Note: the PDK is modified. The flow below ran on ASAP7 with modified .lib files, in which the cells' delays, pin capacitances and power were randomly rescaled. The results are therefore not those of the original ASAP7. The other PDK files (.lef, .gds, wire RC) are unchanged.

`src/rtl/chan_pkg.sv`:
```
// Shared channel types: injection modes, burst FSM states, LFSR polynomial and seed helpers.
// Symbols are 2 bits wide; the LFSR is a 16-bit Galois register that never reaches zero.
package chan_pkg;

  localparam int          SYM_W         = 2;
  localparam logic [15:0] LFSR_POLY     = 16'hB400;
  localparam logic [15:0] LFSR_SEED_DEF = 16'hACE1;

  typedef enum logic [1:0] {
    MODE_PASS   = 2'd0,
    MODE_WINDOW = 2'd1,
    MODE_BURST  = 2'd2,
    MODE_RANDOM = 2'd3
  } mode_e;

  typedef enum logic {
    ST_GAP = 1'b0,
    ST_HIT = 1'b1
  } burst_st_e;

  function automatic logic [15:0] lfsr_step(input logic [15:0] s);
    return {1'b0, s[15:1]} ^ (s[0] ? LFSR_POLY : 16'h0000);
  endfunction

  // An all-zero seed would lock the LFSR, so it is promoted to 1.
  function automatic logic [15:0] seed_fix(input logic [15:0] s);
    return (s == 16'h0000) ? 16'h0001 : s;
  endfunction

endpackage

```
`src/rtl/lfsr16.sv`:
```
// 16-bit Galois LFSR; load wins over advance, and load+advance yields one step past the seed.
// q exposes the low OUT_W bits of the state; 1-cycle update, no backpressure.
module lfsr16
  import chan_pkg::*;
#(
  parameter int OUT_W = 16
) (
  input  logic             clk,
  input  logic             rst,
  input  logic             load,
  input  logic [15:0]      seed,
  input  logic             advance,
  output logic [OUT_W-1:0] q
);

  logic [15:0] state;

  always_ff @(posedge clk) begin
    if (rst) begin
      state <= seed;
    end else if (load) begin
      state <= advance ? lfsr_step(seed) : seed;
    end else if (advance) begin
      state <= lfsr_step(state);
    end
  end

  assign q = state[OUT_W-1:0];

endmodule

```
`src/rtl/channel_err_inj.sv`:
```
// Channel error injector: inverts masked bits of encoder symbols in PASS/WINDOW/BURST/RANDOM modes.
// Registered output, 1-cycle latency; no backpressure, gap cycles hold sym_o and zero err_o.
module channel_err_inj
  import chan_pkg::*;
#(
  parameter int          CNT_W     = 16,
  parameter logic [15:0] LFSR_SEED = LFSR_SEED_DEF
) (
  input  logic             clk,
  input  logic             rst,
  input  logic             start_i,
  input  logic             sym_valid_i,
  input  logic [SYM_W-1:0] sym_i,
  input  logic [1:0]       mode_i,
  input  logic [SYM_W-1:0] mask_i,
  input  logic [7:0]       period_i,
  input  logic [7:0]       burst_len_i,
  input  logic [7:0]       thresh_i,
  output logic             sym_valid_o,
  output logic [SYM_W-1:0] sym_o,
  output logic [SYM_W-1:0] err_o,
  output logic [CNT_W-1:0] sym_cnt_o,
  output logic [CNT_W-1:0] flip_cnt_o
);

  localparam logic [15:0] SEED = seed_fix(LFSR_SEED);

  logic [7:0]       phase_q, phase_cur, phase_nxt, period_m1, lfsr_q, lfsr_cur;
  burst_st_e        state_q, state_nxt;
  logic [SYM_W-1:0] e;
  logic [CNT_W-1:0] sym_base, flip_base, sym_cnt_nxt, flip_cnt_nxt;
  logic [CNT_W:0]   flip_sum;
  logic [1:0]       pop;

  lfsr16 #(.OUT_W(8)) u_lfsr (
    .clk     (clk),
    .rst     (rst),
    .load    (start_i),
    .seed    (SEED),
    .advance (sym_valid_i),
    .q       (lfsr_q)
  );

  // A start pulse makes the current symbol index 0 with a freshly seeded LFSR.
  assign phase_cur = start_i ? 8'd0 : phase_q;
  assign lfsr_cur  = start_i ? SEED[7:0] : lfsr_q;
  assign period_m1 = period_i - 8'd1;

  always_comb begin
    e         = '0;
    state_nxt = start_i ? ST_GAP : state_q;
    phase_nxt = phase_cur;
    if (sym_valid_i) begin
      case (mode_e'(mode_i))
        MODE_WINDOW: if (phase_cur < burst_len_i) e = mask_i;
        MODE_BURST: begin
          state_nxt = (phase_cur < burst_len_i) ? ST_HIT : ST_GAP;
          if (state_nxt == ST_HIT) e = mask_i;
        end
        MODE_RANDOM: if (lfsr_cur < thresh_i) e = mask_i;
        default: ;
      endcase
      // >= keeps the phase bounded if the period shrinks below the current phase.
      if (mode_e'(mode_i) == MODE_WINDOW) begin
        phase_nxt = (phase_cur == 8'hFF) ? phase_cur : phase_cur + 8'd1;
      end else begin
        phase_nxt = (phase_cur >= period_m1) ? 8'd0 : phase_cur + 8'd1;
      end
    end
  end

  always_comb begin
    sym_base     = start_i ? '0 : sym_cnt_o;
    flip_base    = start_i ? '0 : flip_cnt_o;
    pop          = {1'b0, e[0]} + {1'b0, e[1]};
    flip_sum     = {1'b0, flip_base} + {{(CNT_W-1){1'b0}}, pop};
    sym_cnt_nxt  = sym_base;
    flip_cnt_nxt = flip_base;
    if (sym_valid_i) begin
      sym_cnt_nxt  = (sym_base == '1) ? sym_base : sym_base + CNT_W'(1);
      flip_cnt_nxt = flip_sum[CNT_W] ? '1 : flip_sum[CNT_W-1:0];
    end
  end

  always_ff @(posedge clk) begin
    if (rst) begin
      sym_valid_o <= 1'b0;
      sym_o       <= '0;
      err_o       <= '0;
      sym_cnt_o   <= '0;
      flip_cnt_o  <= '0;
      phase_q     <= 8'd0;
      state_q     <= ST_GAP;
    end else begin
      sym_valid_o <= sym_valid_i;
      err_o       <= e;
      if (sym_valid_i) sym_o <= sym_i ^ e;
      sym_cnt_o   <= sym_cnt_nxt;
      flip_cnt_o  <= flip_cnt_nxt;
      phase_q     <= phase_nxt;
      state_q     <= state_nxt;
    end
  end

endmodule

```
`config.mk`:
```
export PLATFORM = asap7
export DESIGN_NAME = channel_err_inj
export DESIGN_NICKNAME = d
export VERILOG_FILES = /design/src/rtl/chan_pkg.sv /design/src/rtl/lfsr16.sv /design/src/rtl/channel_err_inj.sv
export SDC_FILE = /design/constraint.sdc
export NUM_CORES = 1
export LEC_CHECK = 0
export ABC_AREA = 1
export BUFFER_PORTS_ARGS = -buffer_cell BUFx2_ASAP7_75t_R
export CAP_MARGIN = 20
export CORE_ASPECT_RATIO = 0.9
export CORE_MARGIN = 2.5
export CORE_UTILIZATION = 58
export CORNER = WC
export CTS_CLUSTER_DIAMETER = 20
export DETAILED_ROUTE_END_ITERATION = 12
export PLACE_DENSITY = 0.8
export SLEW_MARGIN = 0
export SYNTH_ARGS = -nofsm -noshare
export SYNTH_HDL_FRONTEND = slang
export SYNTH_HIERARCHICAL = 1
export SYNTH_MINIMUM_KEEP_SIZE = 0
export SYNTH_SLANG_ARGS = --single-unit
export WC_NLDM_LIB_FILES = /design/modified/asap7sc7p5t_AO_RVT_SS_nldm_211120.lib /design/modified/asap7sc7p5t_INVBUF_RVT_SS_nldm_220122.lib /design/modified/asap7sc7p5t_OA_RVT_SS_nldm_211120.lib /design/modified/asap7sc7p5t_SIMPLE_RVT_SS_nldm_211120.lib /design/modified/asap7sc7p5t_SEQ_RVT_SS_nldm_220123.lib
```
`constraint.sdc`:
```
# times in ps, capacitances in fF
create_clock -name clk -period 1050 [get_ports clk]
set_clock_uncertainty 15 [all_clocks]
set_input_delay 210 -clock clk [delete_from_list [all_inputs] [get_ports clk]]
set_output_delay 210 -clock clk [all_outputs]
set_load 3 [all_outputs]
```
`asap7_excerpts/config.mk`:
```
# From asap7/config.mk (excerpt)
# A value set with ?= is a default, which the design's own settings replace.
export DONT_USE_CELLS          = *x1p*_ASAP7* *xp*_ASAP7*
export DONT_USE_CELLS          += SDF* ICG*
export PLACE_DENSITY ?= 0.60
export MIN_ROUTING_LAYER       ?= M2
export MIN_CLK_ROUTING_LAYER   ?= M4
export MAX_ROUTING_LAYER       ?= M7
```
`asap7_excerpts/tech.lef`:
```
# From asap7/lef/asap7_tech_1x_201209.lef (excerpt)
LAYER M2
  TYPE ROUTING ;
  DIRECTION HORIZONTAL ;
  WIDTH 0.018 ;
  PITCH 0.045 0.036 ;
END M2
LAYER M3
  TYPE ROUTING ;
  DIRECTION VERTICAL ;
  PITCH 0.036 ;
  WIDTH 0.018 ;
END M3
LAYER M4
  TYPE ROUTING ;
  DIRECTION HORIZONTAL ;
  PITCH 0.048 ;
  WIDTH 0.024 ;
END M4
LAYER M5
  TYPE ROUTING ;
  DIRECTION VERTICAL ;
  PITCH 0.048 ;
  WIDTH 0.024 ;
END M5
LAYER M6
  TYPE ROUTING ;
  DIRECTION HORIZONTAL ;
  PITCH 0.064 ;
  WIDTH 0.032 ;
END M6
LAYER M7
  TYPE ROUTING ;
  DIRECTION VERTICAL ;
  PITCH 0.064 ;
  WIDTH 0.032 ;
  TYPE ROUTING ;
  DIRECTION VERTICAL ;
END M7
# From asap7/lef/asap7sc7p5t_28_R_1x_220121a.lef (excerpt)
SITE asap7sc7p5t
  CLASS CORE ;
  SIZE 0.054 BY 0.270 ;
END asap7sc7p5t
```
`asap7_excerpts/setRC.tcl`:
```
# From asap7/setRC.tcl (excerpt)
# kohm/um and fF/um, for estimates until the routed wires are extracted.
set_layer_rc -layer M2 -resistance 4.62311E-02 -capacitance 1.84542E-01
set_layer_rc -layer M3 -resistance 3.63251E-02 -capacitance 1.53955E-01
set_layer_rc -layer M4 -resistance 2.03083E-02 -capacitance 1.89434E-01
set_layer_rc -layer M5 -resistance 1.93005E-02 -capacitance 1.71593E-01
set_layer_rc -layer M6 -resistance 1.18619E-02 -capacitance 1.76146E-01
set_layer_rc -layer M7 -resistance 1.25311E-02 -capacitance 1.47030E-01
set_wire_rc -signal -resistance 3.23151E-02 -capacitance 1.73323E-01
set_wire_rc -clock -resistance 5.13971E-02 -capacitance 1.44549E-01
```
`asap7_excerpts/modified/cells.lib`:
```
/* modified .lib (not the original values) */
/* Excerpt of the modified library that the flow read. It holds, for a selection of cell families,
   the type with the most total area after synthesis of the first run. Some cells of the worst setup
   path after synthesis of the first run are included. Delay tables are given for some arcs of that
   path, cut to the rows and columns near its slews and loads. Of an arc's conditions, only those
   that set its delay on the path are kept. Further tables are examples, with their first few index
   points only. All files have the units and conditions of the first. Other cells, attributes and
   tables are omitted. */
/* /design/modified/asap7sc7p5t_AO_RVT_SS_nldm_211120.lib (modified) */
library (asap7sc7p5t_AO_RVT_SS_nldm_211120) {
  delay_model : table_lookup;
  capacitive_load_unit (1,ff);
  leakage_power_unit : "1pW";
  time_unit : "1ps";
  voltage_unit : "1V";
  input_threshold_pct_fall : 50;
  input_threshold_pct_rise : 50;
  nom_voltage : 0.63;
  output_threshold_pct_fall : 50;
  output_threshold_pct_rise : 50;
  slew_lower_threshold_pct_fall : 10;
  slew_lower_threshold_pct_rise : 10;
  slew_upper_threshold_pct_fall : 90;
  slew_upper_threshold_pct_rise : 90;
  lu_table_template (delay_template_7x7_x1) {
    variable_1 : input_net_transition;
    variable_2 : total_output_net_capacitance;
  }
  cell (AOI21x1_ASAP7_75t_R) {
    area : 0.11664;
    leakage_power () {
      value : 741.596;
    }
    pin (Y) {
      direction : output;
      function : "(!A1 * !B) + (!A2 * !B)";
      max_capacitance : 23.04;
      timing () {
        related_pin : "A2";
        timing_sense : negative_unate;
        timing_type : combinational;
        cell_fall (delay_template_7x7_x1) {
          index_1 ("20, 40, 80, 160");
          index_2 ("0.72, 1.44");
          values ( \
            "12.354, 15.1475", \
            "15.6572, 18.9344", \
            "20.5135, 24.7192", \
            "27.0101, 32.7225" \
          );
        }
      }
    }
    pin (A1) {
      direction : input;
      capacitance : 1.1221;
    }
    pin (A2) {
      direction : input;
      capacitance : 0.965034;
    }
    pin (B) {
      direction : input;
      capacitance : 1.16232;
    }
  }
}
/* /design/modified/asap7sc7p5t_INVBUF_RVT_SS_nldm_220122.lib (modified) */
library (asap7sc7p5t_INVBUF_RVT_SS_nldm_211120) {
  lu_table_template (delay_template_7x7_x1) {
    variable_1 : input_net_transition;
    variable_2 : total_output_net_capacitance;
  }
  cell (BUFx12f_ASAP7_75t_R) {
    area : 0.26244;
    pin (Y) {
      direction : output;
      function : "A";
      max_capacitance : 368.64;
      timing () {
        related_pin : "A";
        timing_sense : positive_unate;
        timing_type : combinational;
        cell_rise (delay_template_7x7_x1) {
          index_1 ("20, 40");
          index_2 ("11.52, 23.04");
          values ( \
            "30.6752, 37.7051", \
            "37.2683, 44.254" \
          );
        }
      }
    }
    pin (A) {
      direction : input;
      capacitance : 2.067;
    }
  }
  cell (BUFx2_ASAP7_75t_R) {
    area : 0.0729;
    leakage_power () {
      value : 924.091;
    }
    pin (Y) {
      direction : output;
      function : "A";
      max_capacitance : 92.16;
    }
    pin (A) {
      direction : input;
      capacitance : 0.481175;
    }
  }
  cell (INVx1_ASAP7_75t_R) {
    area : 0.04374;
    leakage_power () {
      value : 480.867;
    }
    pin (Y) {
      direction : output;
      function : "!A";
      max_capacitance : 46.08;
      timing () {
        related_pin : "A";
        timing_sense : negative_unate;
        timing_type : combinational;
        cell_fall (delay_template_7x7_x1) {
          index_1 ("20, 40, 80");
          index_2 ("1.44, 2.88");
          values ( \
            "14.1558, 19.8921", \
            "19.2975, 26.1778", \
            "26.449, 36.1028" \
          );
        }
      }
    }
    pin (A) {
      direction : input;
      capacitance : 0.763971;
    }
  }
}
/* /design/modified/asap7sc7p5t_OA_RVT_SS_nldm_211120.lib (modified) */
library (asap7sc7p5t_OA_RVT_SS_nldm_211120) {
  lu_table_template (delay_template_7x7_x1) {
    variable_1 : input_net_transition;
    variable_2 : total_output_net_capacitance;
  }
  power_lut_template (power_template_7x7_x1) {
    variable_1 : input_transition_time;
    variable_2 : total_output_net_capacitance;
  }
  cell (OAI21x1_ASAP7_75t_R) {
    area : 0.11664;
    leakage_power () {
      value : 820.96;
    }
    pin (Y) {
      direction : output;
      function : "(!A1 * !A2) + (!B)";
      max_capacitance : 46.08;
      timing () {
        related_pin : "A1";
        timing_sense : negative_unate;
        timing_type : combinational;
        cell_rise (delay_template_7x7_x1) {
          index_1 ("20, 40, 80");
          index_2 ("1.44, 2.88, 5.76");
          values ( \
            "17.6763, 24.4595, 37.8183", \
            "22.2135, 28.9236, 42.3818", \
            "28.4891, 37.5522, 52.1205" \
          );
        }
      }
      internal_power () {
        related_pin : "B";
        when : "(!A1 * A2)";
        rise_power (power_template_7x7_x1) {
          index_1 ("5, 10, 20");
          index_2 ("0.72, 1.44");
          values ( \
            "0.317582, 0.321555", \
            "0.311937, 0.315902", \
            "0.304324, 0.309665" \
          );
        }
      }
    }
    pin (A1) {
      direction : input;
      capacitance : 1.27502;
    }
    pin (A2) {
      direction : input;
      capacitance : 1.08422;
    }
    pin (B) {
      direction : input;
      capacitance : 1.44777;
    }
  }
}
/* /design/modified/asap7sc7p5t_SIMPLE_RVT_SS_nldm_211120.lib (modified) */
library (asap7sc7p5t_SIMPLE_RVT_SS_nldm_211120) {
  lu_table_template (delay_template_7x7_x1) {
    variable_1 : input_net_transition;
    variable_2 : total_output_net_capacitance;
  }
  power_lut_template (power_template_7x7_x1) {
    variable_1 : input_transition_time;
    variable_2 : total_output_net_capacitance;
  }
  cell (AND2x2_ASAP7_75t_R) {
    area : 0.08748;
    leakage_power () {
      value : 948.553;
    }
    pin (Y) {
      direction : output;
      function : "(A * B)";
      max_capacitance : 92.16;
    }
    pin (A) {
      direction : input;
      capacitance : 0.55937;
    }
    pin (B) {
      direction : input;
      capacitance : 0.612985;
    }
  }
  cell (AND3x4_ASAP7_75t_R) {
    area : 0.20412;
    pin (Y) {
      direction : output;
      function : "(A * B * C)";
      max_capacitance : 184.32;
      timing () {
        related_pin : "A";
        timing_sense : positive_unate;
        timing_type : combinational;
        cell_fall (delay_template_7x7_x1) {
          index_1 ("10, 20, 40, 80");
          index_2 ("2.88, 5.76");
          values ( \
            "36.5993, 41.7642", \
            "39.9754, 45.1343", \
            "47.3425, 52.4832", \
            "60.1568, 65.4571" \
          );
        }
      }
    }
    pin (A) {
      direction : input;
      capacitance : 1.16206;
    }
    pin (B) {
      direction : input;
      capacitance : 1.10955;
    }
    pin (C) {
      direction : input;
      capacitance : 1.14938;
    }
  }
  cell (FAx1_ASAP7_75t_R) {
    area : 0.20412;
    pin (CON) {
      direction : output;
      function : "(!A * !B) + (!A * !CI) + (!B * !CI)";
      max_capacitance : 46.08;
      timing () {
        related_pin : "B";
        timing_sense : negative_unate;
        timing_type : combinational;
        when : "(!A * CI)";
        cell_rise (delay_template_7x7_x1) {
          index_1 ("10, 20, 40, 80");
          index_2 ("0.72, 1.44, 2.88, 5.76");
          values ( \
            "24.469, 31.5815, 45.5186, 73.0426", \
            "26.4533, 33.6319, 47.8369, 75.303", \
            "30.9516, 38.126, 52.1323, 79.761", \
            "39.3597, 47.5701, 61.5451, 89.0318" \
          );
        }
      }
    }
    pin (SN) {
      direction : output;
      function : "(A * B * !CI) + (A * !B * CI) + (!A * B * CI) + (!A * !B * !CI)";
      max_capacitance : 46.08;
    }
    pin (A) {
      direction : input;
      capacitance : 1.64779;
    }
    pin (B) {
      direction : input;
      capacitance : 1.80297;
    }
    pin (CI) {
      direction : input;
      capacitance : 1.36818;
    }
  }
  cell (MAJx2_ASAP7_75t_R) {
    area : 0.13122;
    leakage_power () {
      value : 1452.95;
    }
    pin (Y) {
      direction : output;
      function : "(A * B) + (A * C) + (B * C)";
      max_capacitance : 92.16;
    }
    pin (A) {
      direction : input;
      capacitance : 0.544762;
    }
    pin (B) {
      direction : input;
      capacitance : 1.02531;
    }
    pin (C) {
      direction : input;
      capacitance : 0.864969;
    }
  }
  cell (NAND2x1_ASAP7_75t_R) {
    area : 0.08748;
    leakage_power () {
      value : 509.95;
    }
    pin (Y) {
      direction : output;
      function : "(!A) + (!B)";
      max_capacitance : 46.08;
    }
    pin (A) {
      direction : input;
      capacitance : 0.91565;
    }
    pin (B) {
      direction : input;
      capacitance : 0.9152;
    }
  }
  cell (NAND2x2_ASAP7_75t_R) {
    area : 0.1458;
    pin (Y) {
      direction : output;
      function : "(!A) + (!B)";
      max_capacitance : 92.16;
      timing () {
        related_pin : "B";
        timing_sense : negative_unate;
        timing_type : combinational;
        cell_rise (delay_template_7x7_x1) {
          index_1 ("20, 40, 80");
          index_2 ("5.76, 11.52");
          values ( \
            "38.1939, 60.4358", \
            "46.9869, 69.1032", \
            "62.8871, 86.9592" \
          );
        }
      }
    }
    pin (A) {
      direction : input;
      capacitance : 1.77331;
    }
    pin (B) {
      direction : input;
      capacitance : 1.89184;
    }
  }
  cell (NOR2x1_ASAP7_75t_R) {
    area : 0.08748;
    leakage_power () {
      value : 541.012;
    }
    pin (Y) {
      direction : output;
      function : "(!A * !B)";
      max_capacitance : 46.08;
      timing () {
        related_pin : "B";
        timing_sense : negative_unate;
        timing_type : combinational;
        cell_fall (delay_template_7x7_x1) {
          index_1 ("10, 20, 40");
          index_2 ("1.44, 2.88, 5.76");
          values ( \
            "11.0715, 16.1497, 26.0938", \
            "13.6895, 18.7499, 28.7625", \
            "18.3192, 24.0901, 34.1126" \
          );
        }
      }
      internal_power () {
        related_pin : "B";
        rise_power (power_template_7x7_x1) {
          index_1 ("5, 10");
          index_2 ("0.72, 1.44");
          values ( \
            "0.222038, 0.22527", \
            "0.216085, 0.219961" \
          );
        }
      }
    }
    pin (A) {
      direction : input;
      capacitance : 1.11884;
    }
    pin (B) {
      direction : input;
      capacitance : 1.13723;
    }
  }
  cell (OR3x1_ASAP7_75t_R) {
    area : 0.08748;
    pin (Y) {
      direction : output;
      function : "(A) + (B) + (C)";
      max_capacitance : 46.08;
      timing () {
        related_pin : "A";
        timing_sense : positive_unate;
        timing_type : combinational;
        cell_fall (delay_template_7x7_x1) {
          index_1 ("5, 10, 20, 40");
          index_2 ("0.72, 1.44");
          values ( \
            "37.4587, 42.5798", \
            "38.1419, 43.2814", \
            "40.2008, 45.3391", \
            "45.3565, 50.4628" \
          );
        }
      }
    }
    pin (A) {
      direction : input;
      capacitance : 0.604097;
    }
    pin (B) {
      direction : input;
      capacitance : 0.561993;
    }
    pin (C) {
      direction : input;
      capacitance : 0.562566;
    }
  }
  cell (OR4x1_ASAP7_75t_R) {
    area : 0.10206;
    leakage_power () {
      value : 588.781;
    }
    pin (Y) {
      direction : output;
      function : "(A) + (B) + (C) + (D)";
      max_capacitance : 46.08;
    }
    pin (A) {
      direction : input;
      capacitance : 0.609387;
    }
    pin (B) {
      direction : input;
      capacitance : 0.560868;
    }
    pin (C) {
      direction : input;
      capacitance : 0.556438;
    }
    pin (D) {
      direction : input;
      capacitance : 0.577441;
    }
  }
  cell (TIEHIx1_ASAP7_75t_R) {
    area : 0.04374;
    leakage_power () {
      value : 0.722253;
    }
    pin (H) {
      direction : output;
      function : "1";
    }
  }
  cell (XOR2x2_ASAP7_75t_R) {
    area : 0.16038;
    leakage_power () {
      value : 1974.92;
    }
    pin (Y) {
      direction : output;
      function : "(A * !B) + (!A * B)";
      max_capacitance : 92.16;
      timing () {
        related_pin : "A";
        timing_sense : positive_unate;
        timing_type : combinational;
        when : "!B";
        cell_rise (delay_template_7x7_x1) {
          index_1 ("5, 10, 20");
          index_2 ("1.44, 2.88, 5.76");
          values ( \
            "30.1288, 35.6977, 45.2928", \
            "31.4573, 37.0143, 46.6026", \
            "33.7459, 39.3026, 48.8755" \
          );
        }
      }
    }
    pin (A) {
      direction : input;
      capacitance : 0.779475;
    }
    pin (B) {
      direction : input;
      capacitance : 0.829064;
    }
  }
}
/* /design/modified/asap7sc7p5t_SEQ_RVT_SS_nldm_220123.lib (modified) */
library (asap7sc7p5t_SEQ_RVT_SS_nldm_220123) {
  lu_table_template (delay_template_7x7) {
    variable_1 : input_net_transition;
    variable_2 : total_output_net_capacitance;
  }
  power_lut_template (passive_power_template_7x1) {
    variable_1 : input_transition_time;
  }
  cell (DFFHQNx1_ASAP7_75t_R) {
    area : 0.2916;
    leakage_power () {
      value : 1542.64;
    }
    pin (QN) {
      direction : output;
      function : "IQN";
      max_capacitance : 46.08;
      timing () {
        related_pin : "CLK";
        timing_sense : non_unate;
        timing_type : rising_edge;
        cell_rise (delay_template_7x7) {
          index_1 ("5, 10, 20");
          index_2 ("0.72, 1.44");
          values ( \
            "49.6033, 55.105", \
            "50.9044, 56.4023", \
            "53.5541, 59.0485" \
          );
        }
      }
    }
    pin (CLK) {
      direction : input;
      capacitance : 0.634226;
      internal_power () {
        when : "(!D * !QN)";
        fall_power (passive_power_template_7x1) {
          index_1 ("5, 10");
          values ( \
            "0.38812, 0.386311" \
          );
        }
      }
    }
    pin (D) {
      direction : input;
      capacitance : 0.745111;
    }
    ff (IQN,IQNN) {
      clocked_on : "CLK";
      next_state : "!D";
    }
  }
}
```
(results with the modified .lib)
---- Word level (Yosys, flattened, before mapping) ----
Index checks and enable logic that the tools add are counted.
operators by class
  add/sub/neg operators ................... 5
  $lt $le $gt $ge ......................... 3
  equal/unequal tests ..................... 5
  multiplexer cells ....................... 22
  bitwise gates (word level) .............. 2
  reductions and logical operators ........ 1
operators by type and width
  kind                                                                   count
  16-bit two-way mux                                                     9
  8-bit two-way mux                                                      6
  16-bit by 2-bit adder with 17-bit output                               1
  16-bit by 1-bit adder with 16-bit output, second input constant        1
  16-bit equality test, second input constant                            1
  8-bit < comparator                                                     2
  15-bit by 16-bit bitwise XOR with 16-bit output                        1
  15-bit two-way mux                                                     1
  8-bit by 1-bit adder with 8-bit output, second input constant          1
  8-bit equality test, second input constant                             1
  8-bit greater-or-equal comparator                                      1
  2-bit two-way mux                                                      4
  8-bit by 1-bit subtractor with 8-bit output, second input constant     1
  2-bit case mux with 3 select lines                                     1
  2-bit equality test, second input constant                             2
  1-bit by 1-bit adder with 2-bit output                                 1
  2-bit by 1-bit equality test with 1-bit output, second input constant  1
  2-bit nonzero test                                                     1
  2-bit bitwise XOR                                                      1
  1-bit two-way mux                                                      1
word-level totals
  register bits after elaboration ......... 61
  input port bits ......................... 34
  output and inout port bits .............. 37

---- Logic depth before layout (Yosys ltp) ----
Gate-level depths: netlist of the first run.
  depth after elaboration ................. 10
  mapped depth ............................ 20
  depth with buffers taken out ............ 19

---- By module ----
The synthesis of the first run kept the hierarchy.
by module, submodules not included
  module           instances  cells an instance  area each (sq um)  sequential area each (sq um)
  channel_err_inj  1          460                52.182             13.122
  lfsr16           1          185                20.951             4.666

---- Worst setup path after synthesis of the first run ----
No wires, ideal clock.
  kind .................................... input to register
  start ................................... input port start_i
  end ..................................... register flip_cnt_o[4]
  data arrival time ....................... 780.9 ps
  required time ........................... 1027.2 ps
  path slack .............................. 246.3 ps
  cell stages on the path ................. 18
  cells stage by stage .................... BUFx6f BUFx12f BUFx12f NOR2x2 AND2x2 AO21x1 OR3x1 OAI21x1 AOI21x1 FAx1 INVx1 AND3x4 INVx2 NOR2x1 AND3x4 AND3x4 NAND2x2 AOI21x1
on the way
  longest elaborated chain between the ends .. 10
  elaborated cells on any way between the ends .. 15
  those cells by class .................... add/sub (2); order compare (2); mux (11)
ends and longest elaborated chain
  element                                     RTL line                                      source
  start, declared                             channel_err_inj.sv:11                         input logic start_i,
  8-bit two-way mux                           channel_err_inj.sv:45                         assign phase_cur = start_i ? 8'd0 : phase_q;
  8-bit < comparator                          channel_err_inj.sv:55, channel_err_inj.sv:57
  1-bit two-way mux                           channel_err_inj.sv:57                         state_nxt = (phase_cur < burst_len_i) ? ST_HIT : ST_GAP;
  2-bit two-way mux                           channel_err_inj.sv:58                         if (state_nxt == ST_HIT) e = mask_i;
  2-bit case mux with 3 select lines *        channel_err_inj.sv:54                         case (mode_e'(mode_i))
  2-bit two-way mux *                         channel_err_inj.sv:53                         if (sym_valid_i) begin
  named net e[0]                              channel_err_inj.sv:30                         logic [SYM_W-1:0] e;
  1-bit by 1-bit adder with 2-bit output *    channel_err_inj.sv:75                         pop = {1'b0, e[0]} + {1'b0, e[1]};
  16-bit by 2-bit adder with 17-bit output *  channel_err_inj.sv:76                         flip_sum = {1'b0, flip_base} + {{(CNT_W-1){1'b0}}, pop};
  16-bit two-way mux *                        channel_err_inj.sv:81                         flip_cnt_nxt = flip_sum[CNT_W] ? '1 : flip_sum[CNT_W-1:0];
  16-bit two-way mux *                        channel_err_inj.sv:79                         if (sym_valid_i) begin
  end signal, assigned                        channel_err_inj.sv:99                         flip_cnt_o <= flip_cnt_nxt;
  end, declared                               channel_err_inj.sv:23                         output logic [CNT_W-1:0] flip_cnt_o
Mark *: on every way through the listed nets, which the timed path passes. The rest lies on a longest branch.
A chain may end at the register's enable or synchronous reset.

---- Final worst setup path of the first run ----
  start ................................... input port start_i
  end ..................................... register flip_cnt_o[5]
The elaborated chain is that of the path after synthesis.

---- Use of the excerpt's cells after synthesis of the first run ----
instances and area
  cell                           count  area (sq um)
  DFFHQNx1                       61     17.788
  NOR2x1                         102    8.923
  OAI21x1                        59     6.882
  INVx1                          102    4.461
  AOI21x1                        36     4.199
  AND2x2                         24     2.100
  NAND2x1                        24     2.100
  XOR2x2                         12     1.925
  BUFx2                          17     1.239
  OR4x1                          10     1.021
  AND3x4                         4      0.816
  BUFx12f                        3      0.787
  MAJx2                          4      0.525
  OR3x1                          4      0.350
  FAx1                           1      0.204
  NAND2x2                        1      0.146
  TIEHIx1                        1      0.044
  types not in the excerpt (30)  180    19.625
  total                          645    73.133

---- Cell delays on the worst setup path before layout of the first run ----
No wires, ideal clock.
start of the path
  kind .................................... input to register
  arrival at the input port ............... 210.0 ps
arc by arc
  cell     pins    edges       slew at the input (ps)  fanout  load (fF)  cell delay (ps)
  BUFx6f   A->Y    rise->rise  0.0                     5       7.77       25.0
  BUFx12f  A->Y    rise->rise  24.8                    10      15.57      34.7
  BUFx12f  A->Y    rise->rise  26.5                    10      14.86      34.8
  NOR2x2   B->Y    rise->fall  25.6                    5       3.94       17.1
  AND2x2   B->Y    fall->fall  24.1                    2       1.47       34.9
  AO21x1   B->Y    fall->fall  15.5                    1       0.60       27.8
  OR3x1    A->Y    fall->fall  11.9                    1       1.26       42.4
  OAI21x1  A1->Y   fall->rise  22.6                    3       2.99       25.6
  AOI21x1  A1->Y   rise->fall  39.7                    3       3.38       29.2
  FAx1     B->CON  fall->rise  36.4                    2       1.59       38.8
  INVx1    A->Y    rise->fall  58.8                    2       1.54       23.2
  AND3x4   C->Y    fall->fall  24.3                    3       2.72       47.2
  INVx2    A->Y    fall->rise  18.2                    3       3.14       16.0
  NOR2x1   B->Y    rise->fall  21.5                    2       1.87       15.6
  AND3x4   A->Y    fall->fall  23.4                    6       4.45       44.0
  AND3x4   B->Y    fall->fall  22.4                    7       5.92       49.5
  NAND2x2  B->Y    fall->rise  26.0                    7       6.76       44.7
  AOI21x1  A2->Y   rise->fall  78.6                    1       0.74       20.4
end of the path
  data arrival time ....................... 780.9 ps
  required time ........................... 1027.2 ps
  path slack .............................. 246.3 ps

(results with the modified .lib)
==> results of run 1 <==
-- cell usage in the layout (no fill, tap or decap), types with 2 or more instances in the layout --
master	netlist	final
BUFx2	17	69
MAJx2	4	4
AND5x1	2	2
AND2x2	24	24
INVx1	102	102
OAI21x1	59	59
AO21x1	26	26
OA21x2	48	48
AOI21x1	36	36
OR3x1	4	4
NOR3x1	7	7
XOR2x2	12	12
BUFx3	8	3
INVx2	10	12
AO22x1	2	2
AND3x1	23	23
OA211x2	2	2
AO32x1	4	4
NOR2x2	12	12
AND2x4	3	3
OR4x1	10	10
NOR2x1	102	102
BUFx12f	3	2
AND3x4	4	4
DFFHQNx1	61	61
XNOR2x2	7	7
AND4x1	5	5
BUFx4	1	9
NAND2x1	24	24
TIELOx1	1	23
TIEHIx1	1	22
-- sequential cells by signal, summed over array words and instances (netlist names) --
register,cells
sym_valid_o,1
sym_o,2
sym_cnt_o,16
err_o,2
flip_cnt_o,16
u_lfsr/state,16
phase_q,8
-- path summary, 6_finish.rpt --
path | start | endpoint
worst min register to register | u_lfsr/state[15] | u_lfsr/state[14]
worst max-delay path | start_i | flip_cnt_o[5]
worst min-delay path | u_lfsr/state[15] | u_lfsr/state[14]
worst max register to register | u_lfsr/state[7] | flip_cnt_o[3]
-- power by group through the flow --
stage               clock [mW]  sequential [mW]  combinational, mW
finish                  0.0400           0.0508             0.0320
global placement             0           0.0525             0.0316
global route            0.0424           0.0508             0.0336
floorplan                    0           0.0521             0.0298
detailed placement           0           0.0526             0.0320
CTS                     0.0406           0.0507             0.0320
-- through the flow --
step	area, um^2	hold WS, ps	setup WS (ps)	instances
global placement	78.76	57.87	218.7	800
detailed placement	78.76	59.03	204.8	800
global route	80.41	58.17	276.8	814
finish	80.41	55.85	295.1	814
floorplan	75.01	56.14	246.3	688
CTS	80.41	55.16	301.5	814
-- cells by family after synthesis --
family,count (synthesis),synth area share
simple gates,226,0.3054
compound gates,181,0.2727
buf+inv,151,0.1258
flops,61,0.2432
xor+xnor,19,0.04167
fa+ha+maj,5,0.009968
other cells,2,0.001196
-- routing by layer --
metal,vias to the layer above,global-route usage,share of wire
M1,2195,-,-
M2,2743,0.1334,0.37
M3,217,0.1382,0.51
M4,64,0.02505,0.081
M5,0,0.01868,0.040
M6,0,0,0
M7,-,0,0
-- critical path, cell delays in order --
cell,delay [ps]
BUFx5,54
INVx3,39
AND3x1,49
NOR2x1,17
AND3x1,32
INVx1,14
OA21x2,25
OAI21x1,18
AOI21x1,34
FAx1,37
INVx1,25
AND3x4,46
INVx2,15
NOR2x1,18
AND3x4,49
AND3x4,55
NAND2x2,41
AOI21x1,25
-- cell type report --
type	instances	area (um^2)
clock buffers	12	1.531
clock inverters	2	0.1166
fillers	687	40.37
inverters	114	5.263
multi-input cells	431	46.06
flip-flops and latches	61	17.79
well taps	76	2.216
tie cells	45	1.968
repair buffers	73	5.468
==> metrics.txt, run 1 <==
area leader, netlist=DFFHQNx1; Clock Latency Late Sink=94 ps; async set or reset register ratio after synthesis=0; htree depth=3; TritonCTS Buffers=9; number of synthesized register bits=61; setup slack, reg-to-reg=418 ps; TNS Setup=0 ps; kind of critical path=in2reg; TritonCTS clock tree=built; Post-Syn Area=73.13 um^2; syn avg cell area=0.1134 um^2; worst slew pin tran=239.8 ps; GRT Util Overall=0.06536; Root Driver=BUFx4; Synth-to-Final Area Change=9.949%; Max-cap violations=0; Post-CTS Setup Bufs=0; startpoint types=input port; GPL Wtd Cong=0.5373; Hold WC Path Type=reg2reg; Hold Crit Depth=3; Final nets=770; Post-Syn Instances=645; clock power share=0.326; final worst-path cycle share=0.7190; Final Max Tran Viols=0; outcome=completed; Int Power=0.07770 mW; die height=15.65 um; HPWL after DPL=around 1100 um; count of hold-fix buffers inserted at cts=0; Total Power=0.1228 mW; Rows=38; Sw Share=0.3635; Slew HR=0.2507; cells on worst reg2reg path=18; io pins=71; unrepaired setup endpoints after global routing=false; DR WL/cell=around 1.7 um; Via density=6.412; P per Cell Area=1527 mW/mm^2; clock tree buffer depth=2; initial DRC count=95; wl on M2=517 um; Worst EP required=1105 ps; final setup fails=0; crit end category=flop; top-area cell type share of the netlist area=0.2432; Critical Path Fanout Max=18; synth cell count leaders=102 x INVx1, 102 x NOR2x1, 61 x DFFHQNx1, 59 x OAI21x1, 48 x OA21x2; Fmax=1325 MHz; M3 wire length=725 um; die area=263.5 um^2; Worst-path clk slew=38 ps; vias in the first global route=4971; Initial Util=0.6055; diode count=0; routed via count=5219; DRT Wirelength=1415 um; DIE WIDTH=16.84 um; Net Sw Power=between 0.04 and 0.05 mW; largest net degree at the start of global routing=slightly below 60; total gr overflow=0; clock sink count=61; power share of the combinational group=0.261; Flop pwr share=0.413; Leakage=469.4 nW; core area=120.8 um^2; Yosys warnings=33; min Tclk post-route=754.9 ps; Remaining DRCs=0; Port Buffers=70; Layout Utilization=0.6657; final hold viol count=0; Max rail drop VDD=0.6215 mV; first drt pass iteration count=2; first-pass GRT wire length=~2300 um; post-CTS sizing=0; count of cell types in the netlist=47; fraction of layout cells with a size suffix above 1=0.2995; Final ANT Viol Nets=0; Synth Flop Type=DFFHQNx1; WL M4=115 um; Seq/Total Area, Yosys=0.2432; Arrival @ worst endpoint=810 ps; Area contributors post-synth=DFFHQNx1 24%, NOR2x1 12%, OAI21x1 9.4%, OA21x2 6.7%, INVx1 6.1%
Power figures use the tool's default switching activity.
==> run 2, diff against run 1 <==
--- a/config.mk
+++ b/config.mk
@@ -10,11 +10,11 @@
 export CAP_MARGIN = 20
 export CORE_ASPECT_RATIO = 0.9
 export CORE_MARGIN = 2.5
-export CORE_UTILIZATION = 58
+export CORE_UTILIZATION = 54
 export CORNER = WC
 export CTS_CLUSTER_DIAMETER = 20
 export DETAILED_ROUTE_END_ITERATION = 12
-export PLACE_DENSITY = 0.8
+export PLACE_DENSITY = 0.78
 export SLEW_MARGIN = 0
 export SYNTH_ARGS = -nofsm -noshare
 export SYNTH_HDL_FRONTEND = slang
==> constraint.sdc (replaced) <==
# times in ps, capacitances in fF
create_clock -name clk -period 618 [get_ports clk]
set_clock_uncertainty 15 [all_clocks]
set_input_delay 123.6 -clock clk [delete_from_list [all_inputs] [get_ports clk]]
set_output_delay 123.6 -clock clk [all_outputs]
set_load 3 [all_outputs]
(results with the modified .lib)
==> run 2 against run 1 <==
Effect of this change:
- routed wire length rose by 8.8%
- flip-flop and latch count did not move
- register-to-register slack got worse by 400 ps
- highest routed layer unchanged
- critical endpoint unchanged
- sequential power rose by 69%
- total power rose by 76%
==> metrics.txt, run 2 (synthesis gave the netlist of run 1 again) <==
outcome=completed; DIE WIDTH=17.27 um; WL M4=144 um; Hold WC Path Type=in2reg; Synth-to-Final Area Change=18.96%; Worst path most repeated cell=INVx1; Root Driver=BUFx4; clock sink count=61; Arrival @ worst endpoint=673 ps; total gr overflow=0; routed via count=5566; die area=277.0 um^2; final setup fails=0; diode count=0; Total Power=between 0.2 and 0.25 mW; count of hold-fix buffers inserted at cts=0; first-pass GRT wire length=~2500 um; wl on M2=576 um; Critical Path Fanout Max=7; initial DRC count=53; DRT Wirelength=between 1500 and 2000 um; fraction of layout cells with a size suffix above 1=0.3622; min Tclk post-route=around 600 ps; Critical Path Slowest Stage Cell=DFFHQNx1; Final ANT Viol Nets=0; Post-DP Area=84.99 um^2; Rows=40; Slew HR=0.3612; crit-path max cell delay=66 ps; GPL Wtd Cong=approximately 0.55; Crit path buffers/inverters=5; kind of critical path=reg2reg; Max rail drop VDD=1.174 mV; startpoint types=flop; HPWL after DPL=around 1300 um; Leakage=561.4 nW; Remaining DRCs=0; clock tree buffer depth=2; CP cell instances=INVx1 > INVx1 > AND3x1 > NOR2x1 > AND3x2 > INVx1 > OA21x2 > OAI21x1 > AOI21x1 > FAx1 > INVx1 > AND3x4 > INVx3 > NOR2x1 > AND3x4 > AND3x4 > NAND2x2 > AOI21x1; Fillers=723; Clock Latency Late Sink=around 97 ps; DR WL/cell=1.732 um; die height=16.04 um; final worst-path cycle share=0.9686; TritonCTS Buffers=9; M3 wire length=756 um; vias in the first global route=around 5400; Crit path max-delay family=simple AND/OR/NAND/NOR gates; core area=131.8 um^2; Initial Util=0.5549; Worst-path clk slew=around 40 ps; Max-cap violations=0; crit end category=flop; TritonCTS clock tree=built; final hold viol count=0; Via density=between 6 and 7; largest net degree at the start of global routing=34; GRT Util Overall=0.06830; Final nets=about 840; io pins=71; first drt pass iteration count=4; worst slew pin tran=204.4 ps; P per Cell Area=2490 mW/mm^2; Fmax=1671 MHz; most frequent cells in the layout=102 x INVx1, 102 x NOR2x1, 69 x BUFx2, 68 x BUFx3, 61 x DFFHQNx1; Final Max Tran Viols=0; htree depth=3; final instance area=just under 90 um^2; Port Buffers=70; Largest regs=flip_cnt_o (16), sym_cnt_o (16), u_lfsr/state (16); Worst EP required=around 690 ps
-- run 2: cell count changes in the layout (fill, tap and decap cells not counted) --
| cell | delta |
|---|---|
| AND3x2 | +1 |
| INVx2 | -1 |
| AND3x1 | -1 |
| INVx4 | +2 |
| BUFx3 | +65 |
| INVx3 | +1 |
| BUFx6f | +4 |
-- run 2: layout make-up --
class	instances	area, um^2	share of cell area
well taps	80	2.333	0.02681
multi-input cells	431	46.07	0.5296
flip-flops and latches	61	17.79	0.2045
clock inverters	4	0.2916	0.003352
tie cells	45	1.968	0.02262
inverters	114	5.278	0.06067
repair buffers	142	11.74	0.1349
clock buffers	12	1.531	0.01760
-- run 2: timing repair --
action	4_1_cts	5_1_grt
resized for setup	0	1
setup buffers	0	2
setup endpoints to repair	0	9
-- run 2: power by group --
group / total, mW / internal [mW] / leakage (nW) / switching, mW
combinational: 0.0576 / 0.0238 / 464 / 0.0333
clock: 0.0733 / 0.0285 / 16.4 / 0.0448
sequential: 0.0856 / 0.0826 / 81.2 / 0.00290
total: 0.217 / 0.135 / 561 / 0.0811
-- run 2: path summary, 6_finish.rpt --
kind | to | slack (ps) | cells past startpoint | startpoint
setup / recovery | flip_cnt_o[5] | 19 | 18 | u_lfsr/state[7]
hold / removal | sym_o[0] | 43 | 3 | sym_i[0]
setup reg to reg | flip_cnt_o[5] | 19 | 18 | u_lfsr/state[7]
hold reg to reg | u_lfsr/state[9] | 58 | 3 | u_lfsr/state[10]
-- run 2: worst reg2reg max path, stage delays in order (launching register included) --
cell	delay, ps
DFFHQNx1	66
INVx1	24
INVx1	19
AND3x1	30
NOR2x1	17
AND3x2	47
INVx1	12
OA21x2	28
OAI21x1	15
AOI21x1	27
FAx1	35
INVx1	24
AND3x4	44
INVx3	12
NOR2x1	14
AND3x4	44
AND3x4	44
NAND2x2	46
AOI21x1	29
-- run 2: stage by stage --
step	worst slack, ps	util	setup TNS [ps]	hold slack [ps]	std cells
floorplan	-85.23	-	-1130	56.14	688
global placement	-53.28	0.6448	-794.0	58.22	871
detailed placement	-73.41	0.6448	-1141	58.98	871
CTS	6.442	0.6586	0	41.30	887
global route	-2.533	0.6601	-10.79	39.10	889
finish	19.41	0.6601	0	43.10	889
-- run 2: metal layers --
metal  share of wire  global-route usage  vias to the layer above
M1                 -                   -                     2335
M6                 0                   0                        0
M2              0.37              0.1488                     2937
M3              0.49              0.1373                      248
M4             0.094             0.02290                       46
M5             0.040             0.02210                        0
M7                 0                   0                        -
==> run 3, diff against run 2 <==
--- a/config.mk
+++ b/config.mk
@@ -15,6 +15,7 @@
 export CTS_CLUSTER_DIAMETER = 20
 export DETAILED_ROUTE_END_ITERATION = 12
 export PLACE_DENSITY = 0.78
+export SETUP_SLACK_MARGIN = 50.0
 export SLEW_MARGIN = 0
 export SYNTH_ARGS = -nofsm -noshare
 export SYNTH_HDL_FRONTEND = slang
(results with the modified .lib)
==> run 3 against run 2 <==
Effect of this change:
- total power rose by 0.22%
- combinational power is 0.9% higher
- sequential share of layout area down 0.12 points
- first-iteration DRC count fell by 1.9%
- critical path depth did not move
- via count grew 0.32%
- fmax grew 0.62%
- non-clock buffer count up 4
- core utilization rose by 0.39 points
- largest power group unchanged
- highest routed layer unchanged
==> metrics.txt, run 3 (synthesis gave the netlist of run 1 again) <==
wl on M2=573 um; GRT Util Overall=0.06850; crit-path max cell delay=65 ps; Final nets=843; Post-DP Area=84.99 um^2; worst slack at placement=-73.41 ps; die height=16.04 um; Worst path most repeated cell=INVx1; Leakage=569.0 nW; core area=131.8 um^2; Clock Latency Late Sink=97 ps; worst setup path start=u_lfsr/state[7]; fraction of layout cells with a size suffix above 1=0.3690; Root Driver=BUFx4; diode count=0; Fmax=roughly 1700 MHz; min Tclk post-route=594.9 ps; commonest non-fill, non-tap cell in the layout=INVx1; Worst R2R End=flip_cnt_o[1]; clock sink count=61; Hold WC Path Type=in2reg; Critical Path Fanout Max=7; Remaining DRCs=0; Final Max Tran Viols=0; routed via count=approximately 5600; Synth-to-Final Area Change=19.66%; final instance area=87.51 um^2; setup slack, reg-to-reg=roughly 23 ps; outcome=completed; TNS Setup=0 ps; count of hold-fix buffers inserted at cts=0; worst setup margin=23.10 ps; worst slew pin tran=204.2 ps; initial DRC count=52; Critical Path Slowest Stage Cell=DFFHQNx1; HPWL after DPL=~1300 um; die area=roughly 280 um^2; htree depth=3; Slew HR=0.3620; Port Buffers=70; CP cell instances=INVx1 > INVx1 > AND3x1 > NOR2x1 > AND3x2 > INVx1 > OA21x2 > OAI21x1 > AOI21x1 > FAx1 > INVx1 > AND3x4 > INVx3 > NOR2x2 > AND3x4 > AND3x4 > NAND2x2 > AOI21x1; TritonCTS Buffers=9; vias in the first global route=5369; P per Cell Area=2481 mW/mm^2; cells on worst reg2reg path=18; Largest regs=flip_cnt_o (16), sym_cnt_o (16), u_lfsr/state (16); TritonCTS clock tree=built; M3 wire length=765 um; final hold viol count=0; unrepaired setup endpoints after global routing=true; Worst EP required=693 ps; final setup fails=0; largest net degree at the start of global routing=34; Arrival @ worst endpoint=between 600 and 700 ps; Rows=40; Hold Slack=42.90 ps; Final ANT Viol Nets=0; Critical Path End=flip_cnt_o[1]; Initial Util=0.5549; crit end category=flop; DR WL/cell=1.733 um; Worst-path clk slew=40 ps; DIE WIDTH=17.27 um; kind of critical path=reg2reg; clock tree buffer depth=2; GPL Wtd Cong=0.5512; Via density=around 6.3; first drt pass iteration count=4; total gr overflow=0; io pins=71; WL M4=146 um; first-pass GRT wire length=2535 um; Max-cap violations=0; startpoint types=flop; reg2reg start=u_lfsr/state[7]; final worst-path cycle share=0.9626; most frequent cells in the layout=102 x INVx1, 101 x NOR2x1, 71 x BUFx3, 69 x BUFx2, 61 x DFFHQNx1; Max rail drop VDD=between 1 and 1.5 mV; DRT Wirelength=~1500 um; Total Power=0.2171 mW
==> run 3: cell types whose count changed in the layout (fill, tap and decap cells not counted) <==
cell and change:
BUFx3 +3, AND3x1 -2, AND3x2 +2, BUFx6f +1
INVx3 -1, INVx4 +1, NOR2x1 -1, NOR2x2 +1
==> run 3: per-stage QoR <==
step,utilization,cells
2_1_floorplan,-,688
3_3_place_gp,0.6448,871
3_5_place_dp,0.6448,871
4_1_cts,0.6617,891
5_1_grt,0.6639,893
6_report,0.6639,893
==> run 3: worst min path at each step <==
stage | from | endpoint | cells past startpoint
2_1_floorplan | u_lfsr/state[10] | u_lfsr/state[9] | 3
3_3_place_gp | u_lfsr/state[9] | u_lfsr/state[9] | 2
3_5_place_dp | u_lfsr/state[10] | u_lfsr/state[9] | 3
4_1_cts | sym_i[0] | sym_o[0] | 3
5_1_grt | sym_i[0] | sym_o[0] | 3
6_report | sym_i[0] | sym_o[0] | 3
==> run 3: worst max-delay path: cells and delay by family, from the launching register on <==
kind	cells	cell delay, ps
flops	1	65
fa+ha+maj	1	36
compound gates	4	96
simple gates	8	282
buf+inv	5	89
==> run 3: power by group <==
part           internal, mW  switching (mW)  leakage [nW]  total [mW]
combinational        0.0241          0.0335           471      0.0581
clock                0.0285          0.0449          16.4      0.0734
sequential           0.0826         0.00289          81.2      0.0856
total                 0.135          0.0813           569       0.217
==> run 3: timing repair <==
item	in CTS	in global routing
setup buffers	4	2
cloned	0	0
resized for setup	4	3
setup endpoints to repair	16	16
pin swaps	12	5
hold endpoints to repair	0	0
==> run 3: layer usage <==
| layer | track usage | up-vias | part of all wire |
|---|---|---|---|
| M1 | - | 2343 | - |
| M6 | 0 | 0 | 0 |
| M7 | 0 | - | 0 |
| M4 | 0.02402 | 46 | 0.094 |
| M2 | 0.1473 | 2955 | 0.37 |
| M3 | 0.1386 | 240 | 0.49 |
| M5 | 0.02210 | 0 | 0.040 |
==> run 3: cell type report <==
| class | instances | area [um^2] |
|---|---|---|
| Multi-Input combinational cell | 431 | 46.16 |
| Fill cell | 718 | 44.29 |
| Sequential cell | 61 | 17.79 |
| Timing Repair Buffer | 146 | 12.15 |
| Inverter | 114 | 5.293 |
| Tap cell | 80 | 2.333 |
| Tie cell | 45 | 1.968 |
| Clock buffer | 12 | 1.531 |
| Clock inverter | 4 | 0.2916 |
